## config.mk

```make
export PLATFORM = asap7
export DESIGN_NAME = sram_arbiter
export DESIGN_NICKNAME = d
export VERILOG_FILES = /design/src/rtl/sram_arb_pkg.sv /design/src/rtl/sram_arb_starve_ctr.sv /design/src/rtl/sram_arbiter.sv
export SDC_FILE = /design/constraint.sdc
export NUM_CORES = 1
export LEC_CHECK = 0
export ABC_AREA = 1
export BUFFER_PORTS_ARGS = -buffer_cell BUFx2_ASAP7_75t_R
export CORE_MARGIN = 2.5
export CORE_UTILIZATION = 53
export CORNER = WC
export DETAILED_ROUTE_END_ITERATION = 6
export PLACE_DENSITY_LB_ADDON = 0.15
export SLEW_MARGIN = 20
export SYNTH_ARGS = -nofsm -noshare
export SYNTH_HDL_FRONTEND = slang
export SYNTH_SLANG_ARGS = --single-unit
```

## constraint.sdc

```tcl
# times in ps, capacitances in fF
create_clock -name clk -period 810 [get_ports clk]
set_input_delay 40.5 -clock clk [delete_from_list [all_inputs] [get_ports clk]]
set_output_delay 40.5 -clock clk [all_outputs]
set_load 5 [all_outputs]
```

## src/rtl/sram_arb_pkg.sv

```systemverilog
// Shared types and constants for the SRAM port arbiter.
package sram_arb_pkg;

    typedef enum logic [1:0] {
        IDLE  = 2'd0,
        ISSUE = 2'd1,
        WAIT  = 2'd2,
        DONE  = 2'd3
    } arb_state_t;

    typedef enum logic {
        OWN_VGA = 1'b0,
        OWN_CPU = 1'b1
    } arb_owner_t;

    // VGA fetches always read the full word.
    localparam logic [3:0] BYTE_ALL = 4'b1111;

endpackage

```

## src/rtl/sram_arb_starve_ctr.sv

```systemverilog
// Starvation guard: counts consecutive VGA grants made while the CPU is
// waiting and forces the next contested grant to the CPU at the limit.
module sram_arb_starve_ctr #(
    parameter int STARVE_LIMIT = 4
) (
    input  logic clk,
    input  logic rst,
    input  logic grant_vga,
    input  logic grant_cpu,
    input  logic cpu_req,
    output logic force_cpu
);
    import sram_arb_pkg::*;

    localparam logic [3:0] LIMIT = 4'(STARVE_LIMIT);

    logic [3:0] vga_streak_reg;

    // Streak of VGA wins against a pending CPU; any CPU win or uncontested VGA win restarts it.
    always_ff @(posedge clk or posedge rst) begin
        if (rst) begin
            vga_streak_reg <= 4'd0;
        end else if (grant_cpu || (grant_vga && !cpu_req)) begin
            vga_streak_reg <= 4'd0;
        end else if (grant_vga && (vga_streak_reg != 4'hF)) begin
            vga_streak_reg <= vga_streak_reg + 4'd1;
        end
    end

    assign force_cpu = (vga_streak_reg == LIMIT);

endmodule

```

## src/rtl/sram_arbiter.sv

```systemverilog
// Two-requester arbiter for the single SRAM port: VGA fetcher (priority)
// and CPU data bus. Optional starvation guard enabled by defining
// SRAM_ARB_STARVE_GUARD_EN; without it VGA has strict priority.
module sram_arbiter
    import sram_arb_pkg::*;
#(
    parameter int ADDR_W       = 32,
    parameter int STARVE_LIMIT = 4
) (
    input  logic              clk,
    input  logic              rst,
    input  logic              vga_req,
    input  logic [ADDR_W-1:0] vga_addr,
    output logic              vga_ack,
    output logic [31:0]       vga_rdata,
    input  logic              cpu_req,
    input  logic              cpu_wen,
    input  logic [ADDR_W-1:0] cpu_addr,
    input  logic [31:0]       cpu_wdata,
    input  logic [3:0]        cpu_byte_sel,
    output logic              cpu_ack,
    output logic [31:0]       cpu_rdata,
    input  logic [31:0]       SRAM_data_in,
    input  logic              SRAM_busy,
    output logic [ADDR_W-1:0] word_address_dest,
    output logic [3:0]        byte_select,
    output logic              mem_ren,
    output logic              mem_wen,
    output logic [31:0]       mem_wdata,
    output logic [1:0]        arb_state,
    output logic              owner
);

    // Out-of-range limits would make the guard fire never or immediately.
    if (STARVE_LIMIT < 1 || STARVE_LIMIT > 15) begin : g_bad_limit
        $error("sram_arbiter: STARVE_LIMIT must be in 1..15");
    end

    arb_state_t        state_reg;
    arb_owner_t        owner_reg;
    logic              is_write_reg;
    logic [ADDR_W-1:0] addr_reg;
    logic [3:0]        byte_sel_reg;
    logic [31:0]       wdata_reg;
    logic              mem_ren_reg;
    logic              mem_wen_reg;
    logic              vga_ack_reg;
    logic              cpu_ack_reg;
    logic [31:0]       vga_rdata_reg;
    logic [31:0]       cpu_rdata_reg;

    logic force_cpu;
    logic pick_cpu;
    logic grant_vga;
    logic grant_cpu;
    logic grant_cpu_write;

`ifdef SRAM_ARB_STARVE_GUARD_EN
    sram_arb_starve_ctr #(
        .STARVE_LIMIT (STARVE_LIMIT)
    ) u_starve_ctr (
        .clk       (clk),
        .rst       (rst),
        .grant_vga (grant_vga),
        .grant_cpu (grant_cpu),
        .cpu_req   (cpu_req),
        .force_cpu (force_cpu)
    );
`else
    assign force_cpu = 1'b0;
`endif

    // Grants are only decided in IDLE; VGA wins contested cycles unless the guard fires.
    assign pick_cpu        = cpu_req && (!vga_req || force_cpu);
    assign grant_cpu       = (state_reg == IDLE) && pick_cpu;
    assign grant_vga       = (state_reg == IDLE) && vga_req && !pick_cpu;
    assign grant_cpu_write = grant_cpu && cpu_wen;

    // Access sequencer: latch the winner, strobe once, wait out SRAM_busy, then ack.
    always_ff @(posedge clk or posedge rst) begin
        if (rst) begin
            state_reg     <= IDLE;
            owner_reg     <= OWN_VGA;
            is_write_reg  <= 1'b0;
            addr_reg      <= '0;
            byte_sel_reg  <= 4'd0;
            wdata_reg     <= 32'd0;
            mem_ren_reg   <= 1'b0;
            mem_wen_reg   <= 1'b0;
            vga_ack_reg   <= 1'b0;
            cpu_ack_reg   <= 1'b0;
            vga_rdata_reg <= 32'd0;
            cpu_rdata_reg <= 32'd0;
        end else begin
            case (state_reg)
                IDLE: begin
                    if (grant_vga || grant_cpu) begin
                        owner_reg    <= grant_cpu ? OWN_CPU : OWN_VGA;
                        addr_reg     <= grant_cpu ? cpu_addr : vga_addr;
                        byte_sel_reg <= grant_cpu ? cpu_byte_sel : BYTE_ALL;
                        wdata_reg    <= grant_cpu ? cpu_wdata : 32'd0;
                        is_write_reg <= grant_cpu_write;
                        mem_ren_reg  <= !grant_cpu_write;
                        mem_wen_reg  <= grant_cpu_write;
                        state_reg    <= ISSUE;
                    end
                end
                ISSUE: begin
                    mem_ren_reg <= 1'b0;
                    mem_wen_reg <= 1'b0;
                    state_reg   <= WAIT;
                end
                WAIT: begin
                    if (!SRAM_busy) begin
                        if (owner_reg == OWN_VGA) begin
                            vga_rdata_reg <= SRAM_data_in;
                            vga_ack_reg   <= 1'b1;
                        end else begin
                            if (!is_write_reg) begin
                                cpu_rdata_reg <= SRAM_data_in;
                            end
                            cpu_ack_reg <= 1'b1;
                        end
                        state_reg <= DONE;
                    end
                end
                DONE: begin
                    vga_ack_reg <= 1'b0;
                    cpu_ack_reg <= 1'b0;
                    state_reg   <= IDLE;
                end
                default: begin
                    state_reg <= IDLE;
                end
            endcase
        end
    end

    assign vga_ack           = vga_ack_reg;
    assign vga_rdata         = vga_rdata_reg;
    assign cpu_ack           = cpu_ack_reg;
    assign cpu_rdata         = cpu_rdata_reg;
    assign word_address_dest = addr_reg;
    assign byte_select       = byte_sel_reg;
    assign mem_ren           = mem_ren_reg;
    assign mem_wen           = mem_wen_reg;
    assign mem_wdata         = wdata_reg;
    assign arb_state         = state_reg;
    assign owner             = owner_reg;

endmodule

```

==> flow_summary.yaml, run 1 <==
floorplanning:
  start_util: 0.550
  ioPinCount: 277
  die_y_um: 19.5
  chipWidth_um: 19.5
  dieArea_sq_um: 380
  core-area_sq_um: 202
  row_count: 52
detailed_routing:
  ant_nets: 0
  drc: 0
  wl_m2_mm: 1.01
  detail_route.first_pass.iterations: 4
  drt-total-wl_mm: 3.50
  dr_wl_m4_um: 519
  dr_total_vias: 10100
  dr_wl_m3_mm: 1.71
  wl_per_cell_um: 2.09
  drtIter0Drc: 219
  viasPerCell: 6.00
critical_path:
  arrival_ps: 698
  crit_path_max_fanout: 21
  setup.worst_path.start: "arb_state[1]$_DFFE_PP0P_"
  regToRegEndpoint: "word_address_dest[14]$_DFFE_PP0P_"
  critPathKind: "reg2reg"
  rr_startpoint: "arb_state[1]$_DFFE_PP0P_"
  crit_end: "word_address_dest[14]$_DFFE_PP0P_"
  rrSetupSlack_ps: 203
  worstSetupStartpointType: "register"
  rr_worst_depth: 7
  endpoint_kind: "register"
  cp.required_ps: 901
synthesis:
  postSynthCellCount: 785
  netlist_area_sq_um: 111
  synth_warnings: 1
  synth_seq_area_share: 0.477
  synth.distinct_cells: 26
  synth.largest_area_cell: "DFFASRHQNx1"
  synth_area_leaders: "DFFASRHQNx1 (48%), OAI21x1 (21%), INVx1 (8.1%)"
  yosysTopAreaCellShare: 0.477
  synth-seq-cells: 140
  syn_avg_cell_area_sq_um: 0.142
pwr:
  p_clk_frac: 0.136
  pwr-share-seq: 0.291
  intPower_w: 0.000589
  swShare: 0.466
  irDropWorstVdd_mv: 3.11
  power_leakage_nw: 1730
  share_comb_of_total_power: 0.572
  switchingPower_w: 0.000516
  p_per_area_mw_per_mm2: 6510
clocking:
  clk_path_buf_depth: 2
  cts_sinks: 140
  cts_tree: "done"
  path_clk_slew_ps: 24
  cts_root_buffer: "BUFx4"
  htree_levels: 4
  insertion_delay_ps: 122
  cts_buffers: 17
final_layout:
  area_growth_syn_to_layout_pct: 52.7
  finalNonFillerCells: 1680
  diodes: 0
  drive_gt1_frac: 0.459
  finalNetCount: 1701
sta:
  period_share: 0.749
  finClkSkew_ps: 8.19
  relSlewSlack: 0.230
  slew_violations: 0
  rsz0062_at_grt: "no"
  period_needed_ps: 607
  worst_slew_pin_slew_ps: 246
  timing.fmax_mhz: 1650
  finalSetupTns_ps: 0
  worst_slack_ps: 203
  final_hold_viol_count: 0
  setup_violations: 0
place:
  placed_cells: 1265
  dp_slack_ps: 272
  port_buffers: 276
  gp_congestion: 0.554
  dp_hpwl_mm: 2.20
hold_path:
  hp-class: "in2reg"
  hold_path_depth: 4
global_route:
  grt_util_all_layers: 0.103
  overflow: 0
  grt_pass1_wl_mm: 4.98
  grt_max_degree: 74
  grt_pass1_vias: 9068
job:
  max-cap-violations: 0
outcome:
  status: "finished, final reports clean"
## worst min-delay path by stage
stage / from / slack (ps) / endpoint
6_report: cpu_byte_sel[0] / 7 / byte_select[0]$_DFFE_PP0P_
5_1_grt: SRAM_data_in[23] / 1 / cpu_rdata[23]$_DFFE_PP0P_
4_1_cts: SRAM_data_in[24] / -54 / vga_rdata[24]$_DFFE_PP0P_
3_5_place_dp: cpu_wdata[13] / 77 / mem_wdata[13]$_DFFE_PP0P_
3_3_place_gp: SRAM_data_in[30] / 77 / vga_rdata[30]$_DFFE_PP0P_
2_1_floorplan: SRAM_data_in[0] / 45 / vga_rdata[0]$_DFFE_PP0P_
## cell usage after synthesis (all sizes together)
cell	number
AND2	4
AO21	33
AOI21	4
BUF	51
DFFASRHQN	140
INV	209
NAND2	38
NAND3	31
NOR2	68
NOR3	1
OA21	1
OA22	4
OAI21	198
OR4	1
TIEHI	1
XOR2	1
## critical path, stage by stage (launching register included)
cell and delay (ps):
DFFASRHQNx1 149, AND2x2 64, NAND2x2 87, BUFx2 129
NOR2x1 46, BUFx2 42, OAI21x1 19, BUFx2 30
## what timing repair did
action | in CTS | in global routing
resized for setup | 0 | 0
setup buffers | 0 | 0
endpoints found under the hold margin | 202 | 100
hold buffers | 263 | 114
## placed cells by master, fill, tap and decap left out
cell          count
BUFx3             1
XOR2x2            1
AND2x4            1
CKINVDCx5p33      2
OA21x2            1
INVx1           204
OAI21x1         198
INVx4             5
NAND3x1          31
INVx6             3
OA22x2            4
NOR3x2            1
BUFx2           661
OR4x1             1
AOI21x1           4
TIEHIx1         140
BUFx10           16
INVx3             3
BUFx4             1
NAND2x1          35
AND2x2            3
AO21x1           33
BUFx5             3
BUFx8             1
BUFx16f           6
INVx5             3
INVx2             3
DFFASRHQNx1     140
NOR2x1           66
NAND2x2           3
NOR2x2            2
## cells by family after synthesis
family          after synthesis  synth area share
buf+inv                     260             0.140
compound gates              240             0.244
simple gates                143             0.138
flops                       140             0.477
xor+xnor                      1           0.00144
other cells                   1          0.000393
## power groups by stage
stage | Combinational (W) | Clock [W] | Sequential (W)
3_5_place_dp | 0.000547 | 0 | 0.000323
3_3_place_gp | 0.000543 | 0 | 0.000322
5_1_grt | 0.000662 | 0.000157 | 0.000327
2_1_floorplan | 0.000438 | 0 | 0.000314
6_report | 0.000634 | 0.000151 | 0.000322
4_1_cts | 0.000601 | 0.000152 | 0.000321
## routing by layer
metal  vias up  GRT usage  part of all wire
M6           0          0                 0
M7           -          0                 0
M3         833      0.199              0.49
M2        5276      0.195              0.29
M1        3799          -                 -
M4         177     0.0597              0.15
M5           0     0.0550             0.075
## through the flow
step	cell area, sq um	utilization	power (W)	hold slack (ps)
floorplan	117	-	0.000752	45.2
global placement	135	0.668	0.000865	76.6
detailed placement	135	0.668	0.000870	77.0
CTS	160	0.789	0.00107	-54.4
global route	170	0.840	0.00115	1.32
finish	170	0.840	0.00111	7.10
## cell type report
type | count | area (sq um)
clock inverter | 14 | 1.78
sequential | 140 | 53.1
fill | 805 | 32.4
tie | 140 | 6.12
clock buffer | 18 | 3.54
tap | 104 | 3.03
inverter | 209 | 9.27
multi-input combinational | 384 | 42.6
timing repair buffer | 671 | 50.5
No activity file was read; power rests on OpenSTA's default activity.
==> inputs of run 2 (changes only) <==
- CORE_UTILIZATION: 53 -> 48
- clock period: 810 -> 535 ps (I/O delays scaled with it)
==> run 2 against run 1 <==
Net effect:
- register-to-register slack lost 190 ps
- combinational power rose by 50%
- maximum frequency grew 17%
- worst setup slack got worse by 190 ps
- sequential share of layout area decreased by 0.31 points
- largest cell class unchanged
- utilization down 7.8 points
- critical endpoint is now is_write_reg$_DFFE_PP0P_
==> flow_summary.yaml, run 2 (same netlist as run 1, synthesis figures left out) <==
outcome:
  status: "finished, final reports clean"
final_layout:
  n_fill_cell: 1085
  drive_gt1_frac: 0.471
  layout_common_cells: "BUFx2 (695), INVx1 (204), OAI21x1 (198)"
  final_area_sq_um: 172
  finalNetCount: 1737
  final_common_cell: "BUFx2"
  area_growth_syn_to_layout_pct: 54.2
  diodes: 0
critical_path:
  crit_path_max_fanout: 33
  cp.required_ps: 648
  critPathKind: "reg2reg"
  worstSetupStartpointType: "register"
  endpoint_kind: "register"
  crit_buf_inv: 2
  path_cells: "AND2x2 > NAND2x2 > INVx2 > NAND2x1 > OAI21x1 > BUFx2"
  arrival_ps: 631
  crit_slowest_cell: "DFFASRHQNx1"
  crit_family: "simple AND/OR/NAND/NOR gates"
  max_stage_delay_ps: 144
floorplanning:
  row_count: 55
  core-area_sq_um: 225
  die_y_um: 20.2
  ioPinCount: 277
  start_util: 0.494
  chipWidth_um: 20.2
  dieArea_sq_um: 409
sta:
  setup_violations: 0
  relSlewSlack: 0.367
  slew_violations: 0
  worst_slew_pin_slew_ps: 202
  final_hold_viol_count: 0
  timing.fmax_mhz: 1930
  finalSetupTns_ps: 0
  period_share: 0.969
  finClkSkew_ps: 7.41
  period_needed_ps: 519
clocking:
  clk_path_buf_depth: 2
  cts_sinks: 140
  cts_tree: "done"
  cts_buffers: 17
  htree_levels: 4
  path_clk_slew_ps: 24
  insertion_delay_ps: 123
  postCtsSetupRepairBufs: 0
  cts_root_buffer: "BUFx4"
global_route:
  overflow: 0
  grt_util_all_layers: 0.0913
  grt_pass1_wl_mm: 4.74
  grt_pass1_vias: 8896
  grt_max_degree: 76
place:
  dp_hpwl_mm: 2.22
  gp_congestion: 0.549
  dpl_cell_area_sq_um: 136
  port_buffers: 276
detailed_routing:
  drt-total-wl_mm: 3.33
  drc: 0
  dr_total_vias: 10000
  viasPerCell: 5.82
  dr_wl_m4_um: 486
  ant_nets: 0
  topRoutingLayerUsed: "M7"
  wl_per_cell_um: 1.93
  detail_route.first_pass.iterations: 4
  wl_m2_mm: 1.04
  drtIter0Drc: 218
  dr_wl_m3_mm: 1.55
job:
  max-cap-violations: 0
hold_path:
  hp-class: "in2async"
pwr:
  irDropWorstVdd_mv: 3.89
  totalPowerFinal_w: 0.00167
  power_leakage_nw: 1750
  p_per_area_mw_per_mm2: 9710
-- run 2: cell types whose count changed in the layout (fill, tap and decap cells not counted) --
cell / before / now
INVx4: 5 / 3
INVx3: 3 / 4
CKINVDCx5p33: 2 / 1
BUFx8: 1 / 0
INVx6: 3 / 2
BUFx5: 3 / 2
BUFx16f: 6 / 0
BUFx3: 1 / 3
BUFx6f: 0 / 7
BUFx2: 661 / 695
BUFx10: 16 / 19
-- run 2: final cells by class --
class	instances	area, sq um	share of cell area
Timing Repair Buffer	707	52.2	0.304
Multi-Input combinational cell	384	42.6	0.248
Clock inverter	11	1.21	0.00705
Inverter	209	9.30	0.0542
Sequential cell	140	53.1	0.309
Tie cell	140	6.12	0.0357
Tap cell	110	3.21	0.0187
Clock buffer	20	3.98	0.0232
-- run 2: report_power, final --
| group | internal, W | switching [W] |
|---|---|---|
| combinational | 0.000355 | 0.000595 |
| sequential | 0.000415 | 0.0000687 |
| clock | 0.000130 | 0.000102 |
-- run 2: final timing paths --
path                       depth (start not counted)                           endpoint                       from  slack, ps
max                                                6           is_write_reg$_DFFE_PP0P_   arb_state[0]$_DFFE_PP0P_         16
min                                                4  word_address_dest[24]$_DFFE_PP0P_                        rst          1
max reg2reg                                        6           is_write_reg$_DFFE_PP0P_   arb_state[0]$_DFFE_PP0P_         16
min reg2reg                                        1          cpu_rdata[20]$_DFFE_PP0P_  cpu_rdata[20]$_DFFE_PP0P_         82
max in group asynchronous                          5           cpu_rdata[0]$_DFFE_PP0P_                        rst        377
min in group clk                                   7  word_address_dest[24]$_DFFE_PP0P_               vga_addr[24]          6
-- run 2: routing by layer --
metal / vias up / track usage
M1: 3869 / -
M2: 5242 / 0.183
M3: 730 / 0.164
M4: 170 / 0.0547
M5: 2 / 0.0515
M6: 2 / 0
M7: - / 0
-- run 2: worst reg2reg max path, delay by kind of cell, from the launching register on --
family,cells,stage delay (ps)
flops,1,144
buf+inv,2,144
compound gates,1,27
simple gates,3,195
-- run 2: what timing repair did --
action	CTS	global route
hold buffers	264	149
endpoints found under the hold margin	208	156
resized for setup	0	0
-- run 2: metrics by stage --
stage / std cells / hold WS [ps] / worst slack (ps) / utilization
floorplan: 924 / 31.4 / 189 / -
global placement: 1277 / 62.9 / 57.0 / 0.605
detailed placement: 1277 / 63.2 / 55.3 / 0.605
CTS: 1572 / -69.5 / 51.0 / 0.714
global route: 1721 / -2.53 / -3.07 / 0.762
finish: 1721 / 1.19 / 16.3 / 0.762
